### src/rtl/sync_fifo.sv
// Single-clock FIFO with registered read data, occupancy count and
// almost-full/almost-empty thresholds plus over/underflow pulses.
module sync_fifo #(
  parameter int BUS_WIDTH  = 16,
  parameter int ADDR_WIDTH = 3,
  parameter int AFULL_LVL  = (2 ** ADDR_WIDTH) - 1,
  parameter int AEMPTY_LVL = 1
) (
  input  logic                  clk,
  input  logic                  rst_n,
  input  logic [BUS_WIDTH-1:0]  datain,
  input  logic                  wr,
  input  logic                  rd,
  output logic [BUS_WIDTH-1:0]  dataout,
  output logic                  full,
  output logic                  empty,
  output logic                  almost_full,
  output logic                  almost_empty,
  output logic [ADDR_WIDTH:0]   count,
  output logic                  overflow,
  output logic                  underflow
);

  localparam int DEPTH = 2 ** ADDR_WIDTH;
  localparam logic [ADDR_WIDTH:0] DEPTH_C  = {1'b1, {ADDR_WIDTH{1'b0}}};
  localparam logic [ADDR_WIDTH:0] AFULL_C  = AFULL_LVL[ADDR_WIDTH:0];
  localparam logic [ADDR_WIDTH:0] AEMPTY_C = AEMPTY_LVL[ADDR_WIDTH:0];

  logic [BUS_WIDTH-1:0]  mem [DEPTH];
  logic [ADDR_WIDTH-1:0] wptr;
  logic [ADDR_WIDTH-1:0] rptr;
  logic                  wr_ok;
  logic                  rd_ok;

  assign full         = (count == DEPTH_C);
  assign empty        = (count == '0);
  assign almost_full  = (count >= AFULL_C);
  assign almost_empty = (count <= AEMPTY_C);

  // A write into a full FIFO is legal only when a read frees a slot on the same edge.
  assign rd_ok = rd & ~empty;
  assign wr_ok = wr & (~full | rd_ok);

  // Storage carries no reset; stale words are unreachable once pointers clear.
  always_ff @(posedge clk) begin
    if (wr_ok) begin
      mem[wptr] <= datain;
    end
  end

  always_ff @(posedge clk) begin
    if (!rst_n) begin
      wptr      <= '0;
      rptr      <= '0;
      count     <= '0;
      dataout   <= '0;
      overflow  <= 1'b0;
      underflow <= 1'b0;
    end else begin
      overflow  <= wr & ~wr_ok;
      underflow <= rd & ~rd_ok;
      if (wr_ok) begin
        wptr <= wptr + 1'b1;
      end
      if (rd_ok) begin
        dataout <= mem[rptr];
        rptr    <= rptr + 1'b1;
      end
      case ({wr_ok, rd_ok})
        2'b10:   count <= count + 1'b1;
        2'b01:   count <= count - 1'b1;
        default: count <= count;
      endcase
    end
  end

endmodule

### config.mk
export PLATFORM = asap7
export DESIGN_NAME = sync_fifo
export DESIGN_NICKNAME = d
export VERILOG_FILES = /design/src/rtl/sync_fifo.sv
export SDC_FILE = /design/constraint.sdc
export NUM_CORES = 1
export LEC_CHECK = 0
export BUFFER_PORTS_ARGS = -buffer_cell BUFx4_ASAP7_75t_R
export CAP_MARGIN = 20
export CORE_UTILIZATION = 53
export CORNER = BC
export CTS_BUF_LIST = BUFx8_ASAP7_75t_R
export DETAILED_ROUTE_END_ITERATION = 10
export GPL_ROUTABILITY_DRIVEN = 0
export PLACE_DENSITY = 0.76
export SLEW_MARGIN = 10
export SYNTH_ARGS = -nofsm -noshare
export SYNTH_HDL_FRONTEND = slang
export SYNTH_SLANG_ARGS = --single-unit
### constraint.sdc
# times in ps, capacitances in fF
create_clock -name clk -period 170 [get_ports clk]
set_input_delay 8.5 -clock clk [delete_from_list [all_inputs] [get_ports clk]]
set_output_delay 8.5 -clock clk [all_outputs]
set_load 2 [all_outputs]
==> results of run 1 <==
metrics by stage:
stage	setup TNS, ps	worst slack (ps)	util [%]
floorplan	-557	-12.3	-
global placement	-649	-9.63	59.2
CTS	-231	-6.17	63.6
global route	-1143	-13.0	64.7
detailed placement	-874	-12.8	59.2
finish	-686	-9.93	64.7
layout make-up:
type,instances,area (um^2)
Clock buffer,18,3.15
Clock inverter,14,1.17
Fill cell,1014,70.1
Inverter,141,6.18
Multi-Input combinational cell,513,49.8
Sequential cell,156,45.5
Tap cell,104,3.03
Timing Repair Buffer,174,19.7
cells by family (layout without fill, tap and decap cells):
| logic type | Yosys count | in the layout |
|---|---|---|
| XOR/XNOR | 3 | 3 |
| AND/OR/NAND/NOR | 268 | 270 |
| AO/OA/AOI/OAI | 240 | 240 |
| flip-flops | 156 | 156 |
| buffers and inverters | 211 | 347 |
state kept, by name, indices dropped and copies added (netlist names):
signal / flops
wptr: 3
mem: 128
count: 4
dataout: 16
underflow: 1
overflow: 1
rptr: 3
repair_timing:
action | in CTS | in global routing
setup endpoints to repair | 93 | 139
gates resized for setup | 17 | 28
pin swaps | 37 | 32
setup buffers | 5 | 6
cloned | 3 | 6
hold buffers | 36 | 0
endpoints found under the hold margin | 136 | 0
synthesized netlist by cell type (all sizes together), types with 3 or more instances:
cell type,number
DFFHQN,156
INV,141
AO21,131
AND3,101
NAND2,73
BUF,70
OA211,67
OR3,36
AND2,25
NOR2,20
AOI21,19
AO32,16
OA21,6
AND4,4
OR4,3
XNOR2,3
power groups by stage:
stage,sequential (mW),combinational (mW),clock (mW)
after global routing,1.90,1.15,1.13
final,1.89,1.11,1.09
after global placement,1.93,0.998,0
after floorplan,1.92,0.821,0
after CTS,1.89,1.08,1.09
after detailed placement,1.93,1.01,0
layer usage:
layer / up-vias / share of wire [%] / routed length [um]
M7: - / 0 / 0
M1: 3185 / - / -
M6: 0 / 0 / 0
M4: 28 / 12 / 283
M5: 0 / 1.3 / 32
M2: 4396 / 38 / 914
M3: 488 / 49 / 1200
worst max-delay path, delay by kind of cell (launching register included):
family,cells,cell delay (ps)
AOI/OAI and AO/OA,2,49
and+or+nand+nor,2,20
DFF,1,39
buffers and inverters,3,58
worst paths after layout:
| path | slack, ps | endpoint | startpoint | cells past startpoint |
|---|---|---|---|---|
| setup / recovery | -10 | mem[5][7]$_DFFE_PP_ | count[1]$_SDFFE_PN0P_ | 7 |
| hold / removal | 2 | mem[1][0]$_DFFE_PP_ | datain[0] | 4 |
| setup reg to reg | -10 | mem[5][7]$_DFFE_PP_ | count[1]$_SDFFE_PN0P_ | 7 |
| hold reg to reg | 44 | mem[3][10]$_DFFE_PP_ | mem[3][10]$_DFFE_PP_ | 2 |
==> impl_metrics.json, run 1 <==
{
  "core_area_um2": 199,
  "power_density_nw_per_um2": 31800,
  "layout_common_cells": "DFFHQNx1 (154), INVx1 (140), AO21x1 (115)",
  "vias_per_cell": 7.23,
  "cp.arrival_ps": 220,
  "drt_wl_total_um": 2430,
  "root_buffer": "BUFx8",
  "worstPathCellList": "BUFx3 -> NAND3x2 -> OA211x2 -> BUFx3 -> NAND2x2 -> BUFx6f -> AO21x2",
  "cp-start-kind": "flop",
  "fmax_ghz": 5.56,
  "intPower_mw": 2.90,
  "slew_headroom_pct": 78.3,
  "clk_path_buf_depth": 2,
  "drv_cap": 0,
  "ys_ff_latch": 156,
  "setup_viol": 131,
  "drc": 0,
  "num_vias": 8097,
  "leakage_nw": 93.4,
  "fp.dieW_um": 16.2,
  "postRouteAntennaNets": 0,
  "grt_first_pass_wirelength_um": 3650,
  "finalInstanceArea_um2": 129,
  "ir_worst_vdd_v": 0.0106,
  "synth.area.top_cells": "DFFHQNx1 (42%), AO21x1 (9.4%), AND3x1 (8.2%), OA211x2 (7.3%), INVx1 (5.8%)",
  "crit_fanout": 12,
  "ys_async_sr_fraction_pct": 0,
  "finalHoldViolations": 0,
  "synth_comb_area_leader": "simple AND/OR/NAND/NOR gates",
  "clockPowerShare_pct": 26.7,
  "fin_ws_ps": -9.93,
  "ys_seq_area_share_pct": 42.4,
  "gr-usage-m2_pct": 26.5,
  "period_minus_slack_ps": 180,
  "clk_latency_ps": 49,
  "synthAdderAreaFrac_pct": 0,
  "die_y_um": 16.2,
  "crit_slowest_cell": "DFFHQNx1",
  "p_sw_share_pct": 29.0,
  "n_antenna_cell": 0,
  "die-area_um2": 263,
  "period_share_pct": 106,
  "start_util_pct": 54.0,
  "combPwrFrac_pct": 27.2,
  "seq_power_share_pct": 46.2,
  "overflow": 0,
  "synth_flop_cell": "DFFHQNx1",
  "grtUsagem4_pct": 2.44,
  "hp-class": "primary input to flop",
  "synthXorXnorAreaFrac_pct": 0.449,
  "synth-compound-area-share_pct": 22.7,
  "cpPeakStageDelay_ps": 39,
  "final_common_cell": "DFFHQNx1",
  "grt_max_degree": 31,
  "nets": 1023,
  "worst_clock_skew_ps": 3.97,
  "synth_top_area_share_pct": 42.4,
  "grt_setup_unrepaired": "yes",
  "status": "complete, but fails checks",
  "hold_ws_ps": 1.76,
  "cts_tree": "done",
  "tightest_slew_ps": 69.4,
  "synth_largest_area_cell": "DFFHQNx1",
  "violations": "setup timing",
  "wl_per_cell_um": 2.17,
  "dpl.hpwl_um": 1590,
  "firstDrtPassIters": 4,
  "cts_inserted_buffers": 17,
  "fin_total_pwr_mw": 4.09,
  "grtUsageTotal_pct": 10.9,
  "switchingPower_mw": 1.18,
  "htree_levels": 4,
  "slew_violations": 0,
  "cts.sinks": 156,
  "syn_inst": 878,
  "grt_util_m3_pct": 22.0,
  "syn-cell-area_um2": 107,
  "yosys_warnings": 1,
  "drive_above_1_share_pct": 33.5,
  "syn_nets": 898,
  "drt_iter0_markers": 174,
  "synth.distinct_cells": 30,
  "worstSetupPathType": "flop to flop",
  "synth_simple_gate_area_share_pct": 22.7,
  "path_clk_slew_ps": 15,
  "finalNonFillerCells": 1120,
  "rows": 52,
  "grt_pass1_vias": 7026,
  "end_kind": "flop",
  "grt_busiest_layer": "M2",
  "avgSynthCellArea_um2": 0.122,
  "crit_path_frequent_cell": "BUFx3",
  "required_ps": 210,
  "areaGrowthSynthToFinish_pct": 19.9,
  "placed_cells": 1032,
  "pin_count": 46,
  "numPortBuffers": 45,
  "place_area_um2": 118
}
(Power assumes the default switching activity.)
==> inputs of run 2 (changes only) <==
CAP_MARGIN = 40   (was 20)
CORE_MARGIN = 1   (was not set)
CTS_BUF_LIST = BUFx16f_ASAP7_75t_R   (was BUFx8_ASAP7_75t_R)
==> run 2 against run 1 <==
Net effect:
- the flow finishes with violations (hold timing, setup timing)
- critical path depth decreased by 1
- utilization up 2.1 points
- hold slack worse by 1.9 ps
- die area is the same
- cell count up 0.80%
- clock skew rose by 4.8 ps
- critical path type unchanged
- critical endpoint is now mem[5][8]$_DFFE_PP_
- largest cell class unchanged
==> impl_metrics.json, run 2 (synthesis results as in run 1) <==
{
  "grt_pass1_vias": 7114,
  "drv_cap": 0,
  "ir_worst_vdd_v": 0.0131,
  "power_density_nw_per_um2": 35400,
  "layout_common_cells": "DFFHQNx1 (154), INVx1 (141), AO21x1 (115)",
  "root_buffer": "BUFx16f",
  "cts_tree": "done",
  "status": "complete, but fails checks",
  "clk_latency_ps": 51,
  "drt_iter0_markers": 210,
  "htree_levels": 4,
  "cts_inserted_buffers": 17,
  "postRouteAntennaNets": 0,
  "cts.sinks": 156,
  "reg.largest.list": "mem: 128 flops, dataout: 16 flops, count: 4 flops",
  "cpPeakStageDelay_ps": 40,
  "worstSetupPathType": "flop to flop",
  "die-area_um2": 263,
  "n_antenna_cell": 0,
  "final_common_cell": "DFFHQNx1",
  "cp.arrival_ps": 220,
  "rows": 52,
  "path_clk_slew_ps": 13,
  "required_ps": 206,
  "placed_cells": 1032,
  "hold_ws_ps": -0.121,
  "numPortBuffers": 45,
  "violations": "hold timing, setup timing",
  "drc": 0,
  "finalNonFillerCells": 1129,
  "fill_cells": 952,
  "vias_per_cell": 7.32,
  "firstDrtPassIters": 4,
  "period_share_pct": 108,
  "clk_path_buf_depth": 2,
  "crit_slowest_cell": "DFFHQNx1",
  "grt_max_degree": 31,
  "fin_ws_ps": -14.3,
  "grt_setup_unrepaired": "yes",
  "drive_above_1_share_pct": 34.0,
  "overflow": 0,
  "fp.dieW_um": 16.2,
  "hp-class": "primary input to flop",
  "crit_fanout": 6,
  "dr_wl_m3_um": 1270,
  "grt_first_pass_wirelength_um": 3730,
  "worst_clock_skew_ps": 8.73,
  "setup_viol": 124,
  "fmax_ghz": 5.43,
  "tightest_slew_ps": 70.7,
  "nets": 1032,
  "slew_violations": 0,
  "dpl.hpwl_um": 1590,
  "num_vias": 8259,
  "wl_per_cell_um": 2.23,
  "end_kind": "flop",
  "core_area_um2": 199,
  "m4_length_um": 311,
  "leakage_nw": 98.1,
  "die_y_um": 16.2,
  "fin_total_pwr_mw": 4.70,
  "slew_headroom_pct": 77.9,
  "crit_path_frequent_cell": "BUFx6f",
  "pin_count": 46,
  "areaGrowthSynthToFinish_pct": 23.7,
  "top_register": "mem",
  "largest_register_ffs": 128,
  "m2_length_um": 904,
  "period_minus_slack_ps": 184,
  "worstPathCellList": "OR2x6 -> OA211x2 -> BUFx6f -> NAND2x2 -> BUFx6f -> AO21x2",
  "grtUsageTotal_pct": 11.2,
  "finalHoldViolations": 1,
  "cp-start-kind": "flop",
  "drt_wl_total_um": 2520,
  "start_util_pct": 54.0
}
## run 2: changes by cell type in the layout (fill, tap and decap cells not counted)
cell	change
AND2x2	-1
AND2x4	-1
AND2x6	+1
BUFx12f	+2
BUFx16f	+18
BUFx3	+1
BUFx4f	+1
BUFx6f	+5
BUFx8	-18
INVx1	+1
INVx4	-1
OA211x2	+1
## run 2: path summary, 6_finish.rpt
kind                               from             endpoint  slack (ps)  depth (start not counted)
setup / recovery  count[3]$_SDFFE_PN0P_  mem[5][8]$_DFFE_PP_         -14                          6
hold / removal                datain[9]  mem[7][9]$_DFFE_PP_        -0.1                          3
setup reg to reg  count[3]$_SDFFE_PN0P_  mem[5][8]$_DFFE_PP_         -14                          6
hold reg to reg     mem[5][3]$_DFFE_PP_  mem[5][3]$_DFFE_PP_          44                          2
## run 2: timing repair
action / in CTS / in global routing
gates resized for setup: 29 / 36
hold endpoints to repair: 132 / 0
setup buffers: 6 / 8
hold buffers: 36 / 0
cloned: 7 / 8
setup endpoints to repair: 92 / 127
pin swaps: 23 / 49
## run 2: per-stage QoR
step	area, um^2	utilization [%]	TNS [ps]	worst slack (ps)
after floorplan	108	-	-557	-12.3
after global placement	118	59.2	-649	-9.63
after detailed placement	118	59.2	-874	-12.8
after CTS	130	65.3	-182	-5.68
after global routing	133	66.8	-1034	-13.4
final	133	66.8	-795	-14.3
## run 2: layout make-up
class / instances / area (um^2) / share of cell area (%)
Sequential cell: 156 / 45.5 / 34.3
Clock inverter: 14 / 1.14 / 0.857
Inverter: 141 / 6.17 / 4.65
Timing Repair Buffer: 183 / 21.1 / 15.9
Tap cell: 104 / 3.03 / 2.29
Clock buffer: 18 / 5.77 / 4.35
Multi-Input combinational cell: 513 / 49.9 / 37.6
## run 2: critical path, delay by kind of cell (launching register included)
kind | cells | cell delay (ps)
AO/OA/AOI/OAI | 2 | 45
flip-flops | 1 | 40
AND/OR/NAND/NOR | 2 | 40
buffers and inverters | 2 | 39
## run 2: where the power goes
group,total (mW),switching [mW],internal [mW]
Clock,1.67,0.661,1.01
Sequential,1.89,0.123,1.77
Combinational,1.13,0.505,0.629
## run 2: routing by layer
layer / vias up / GRT usage, % / share of wire [%]
M7: - / 0 / 0
M6: 0 / 0 / 0
M5: 0 / 1.85 / 1.1
M4: 27 / 2.67 / 12
M3: 532 / 22.7 / 51
M2: 4495 / 27.1 / 36
M1: 3205 / - / -
==> inputs of run 3 (changes only) <==
ABC_AREA = 1   (was not set)
CTS_BUF_LIST = not set   (was BUFx16f_ASAP7_75t_R)
==> run 3 against run 2 <==
Net effect:
- the flow finishes with violations (setup timing)
- clock power is 13% lower
- critical path depth is 4 higher
- register-to-register slack worse by 17 ps
- wire length is 8.9% lower
- cell count is 2.8% lower
- non-clock buffer count is 13 higher
- hold slack better by 3.6 ps
- utilization is 1.0 points higher
- clock skew is 5.0 ps lower
- critical path type unchanged
- highest routed layer unchanged
==> impl_metrics.json, run 3 <==
{
  "firstDrtPassIters": 5,
  "crit_slowest_cell": "DFFHQNx2",
  "crit_fanout": 7,
  "fmax_ghz": 4.97,
  "hold_path_depth": 4,
  "seqCellArea_um2": 45.5,
  "hold_start": "datain[4]",
  "drt_iter0_markers": 112,
  "layout_common_cells": "OA21x2 (159), DFFHQNx1 (153), NAND2x1 (103)",
  "multi_input_area_um2": 59.1,
  "slew_violations": 0,
  "top_register": "mem",
  "core_area_um2": 200,
  "overflow": 0,
  "ys_seq_area_share_pct": 42.0,
  "htree_levels": 4,
  "r2r_cells": 10,
  "status": "complete, but fails checks",
  "slew_headroom_pct": 77.4,
  "pin_count": 46,
  "drive_above_1_share_pct": 47.8,
  "syn_nets": 840,
  "rows": 52,
  "num_vias": 7623,
  "r2r_slack_ps": -31,
  "grt_pass1_vias": 7082,
  "synthAdderAreaFrac_pct": 0,
  "cts.sinks": 156,
  "ys_ff_latch": 156,
  "leakage_nw": 99.1,
  "hp-class": "primary input to flop",
  "finalHoldViolations": 0,
  "die-area_um2": 265,
  "numPortBuffers": 45,
  "worstSetupPathType": "flop to flop",
  "setup_viol": 155,
  "m2_length_um": 850,
  "fin_total_pwr_mw": 6.86,
  "synth_simple_gate_area_share_pct": 22.0,
  "vias_per_cell": 6.95,
  "tightest_slew_ps": 72.2,
  "synth_most_common_cell": "OA21x2",
  "synth_top_area_share_pct": 42.0,
  "path_clk_slew_ps": 13,
  "violations": "setup timing",
  "grtUsageTotal_pct": 10.2,
  "postRouteAntennaNets": 0,
  "setup_tns_ps": -3617,
  "synth.area.top_cells": "DFFHQNx1 (42%), OA21x2 (15%), NAND2x1 (13%), NOR2x1 (5.9%), AOI21x1 (5.6%)",
  "areaGrowthSynthToFinish_pct": 25.4,
  "grt_first_pass_wirelength_um": 3480,
  "avgSynthCellArea_um2": 0.132,
  "place_ws_ps": -30.0,
  "nets": 1000,
  "die_y_um": 16.3,
  "largest_register_ffs": 128,
  "synth.distinct_cells": 26,
  "dpl.hpwl_um": 1430,
  "drv_cap": 0,
  "synth-compound-area-share_pct": 29.0,
  "synth_top_cells_by_count": "OA21x2 (159), DFFHQNx1 (156), NAND2x1 (155)",
  "synth_comb_area_leader": "compound AO/OA/AOI/OAI gates",
  "m4_length_um": 220,
  "start_util_pct": 54.1,
  "syn_inst": 820,
  "route.top_layer_used": "M5",
  "final_common_cell": "OA21x2",
  "hold_end": "mem[4][4]$_DFFE_PP_",
  "grt_max_degree": 34,
  "cp-start-kind": "flop",
  "required_ps": 223,
  "root_buffer": "BUFx4",
  "finalNonFillerCells": 1097,
  "end_kind": "flop",
  "fin_ws_ps": -31.1,
  "fp.dieW_um": 16.3,
  "period_minus_slack_ps": 201,
  "wl_per_cell_um": 2.09,
  "fill_cells": 924,
  "worstPathCellList": "NAND2x2 -> NOR2x2 -> NAND2x2 -> NOR2x2 -> NOR2x2 -> BUFx6f -> NAND2x2 -> BUFx6f -> NAND2x1 -> OA21x2",
  "n_antenna_cell": 0,
  "worst_clock_skew_ps": 3.73,
  "synth_largest_area_cell": "DFFHQNx1",
  "yosys_warnings": 1,
  "r2r-end": "mem[7][1]$_DFFE_PP_",
  "grt_setup_unrepaired": "yes",
  "dr_wl_m3_um": 1180,
  "ys_async_sr_fraction_pct": 0,
  "finalInstanceArea_um2": 136,
  "place_area_um2": 118,
  "cp.arrival_ps": 255,
  "drc": 0,
  "reg.largest.list": "mem: 128 flops, dataout: 16 flops, count: 4 flops",
  "placed_cells": 974,
  "ir_worst_vdd_v": 0.0151,
  "synth_flop_cell": "DFFHQNx1",
  "period_share_pct": 118,
  "cts_inserted_buffers": 17,
  "syn-cell-area_um2": 108,
  "r2r_start": "count[0]$_SDFFE_PN0P_",
  "clk_latency_ps": 63,
  "cts_tree": "done",
  "drt_wl_total_um": 2290,
  "cpPeakStageDelay_ps": 47,
  "power_density_nw_per_um2": 50500,
  "synthXorXnorAreaFrac_pct": 0.445,
  "clk_path_buf_depth": 2
}
==> run 3: cell count changes in the layout (fill, tap and decap cells not counted), sizes merged, moves of 66 or more <==
cell and delta:
OA211 -66, AND3 -90, INV -108, AO21 -75
NAND2 +92, OA21 +153
==> run 3: final cells by class <==
cell class              instances  area share, %
multi-input cells             567           43.5
flip-flops and latches        156           33.6
repair buffers                196           14.9
clock buffers                  27           3.94
well taps                     104           2.23
inverters                      42           1.50
clock inverters                 5          0.365
==> run 3: critical path, delay by kind of cell, from the launching register on <==
| family | cells | cell delay (ps) |
|---|---|---|
| flops | 1 | 47 |
| compound gates | 1 | 16 |
| simple gates | 7 | 82 |
| buf+inv | 2 | 38 |
==> run 3: what timing repair did <==
item                                   CTS  global route
hold buffers                            53             4
setup buffers                            9            13
setup endpoints to repair              143           161
cloned                                   4            12
pin swaps                                9            24
gates resized for setup                 28            83
endpoints found under the hold margin  155             9
==> run 3: how the worst max path moves through the flow <==
stage                          startpoint  cells after the start  slack, ps                    to
floorplan           count[0]$_SDFFE_PN0P_                      9        -44  mem[7][10]$_DFFE_PP_
global placement    count[2]$_SDFFE_PN0P_                     10        -29  mem[4][12]$_DFFE_PP_
detailed placement  count[2]$_SDFFE_PN0P_                     10        -30   mem[6][2]$_DFFE_PP_
CTS                 count[0]$_SDFFE_PN0P_                     10        -26   mem[4][7]$_DFFE_PP_
global route        count[1]$_SDFFE_PN0P_                     10        -37   mem[6][2]$_DFFE_PP_
finish              count[0]$_SDFFE_PN0P_                     10        -31   mem[7][1]$_DFFE_PP_
==> run 3: power by group <==
part	switching [mW]	internal, mW
Clock	0.565	0.895
Combinational	1.36	1.56
Sequential	0.337	2.14
==> run 3: kinds of logic after synthesis <==
logic type / Yosys count
compound gates: 303
simple gates: 261
flops: 156
buf+inv: 97
xor+xnor: 3
==> run 3: layer usage <==
| metal | vias to the layer above | track usage, % |
|---|---|---|
| M7 | - | 0 |
| M6 | 0 | 0 |
| M5 | 0 | 2.35 |
| M4 | 45 | 2.68 |
| M3 | 398 | 20.4 |
| M2 | 4160 | 24.1 |
| M1 | 3020 | - |
==> run 3: metrics by stage <==
step                      util (%)  hold WS (ps)
after floorplan                  -          8.51
after global placement        58.9          31.3
after detailed placement      58.9          31.3
after CTS                     64.9        0.0140
after global routing          67.8          1.25
final                         67.8          3.47
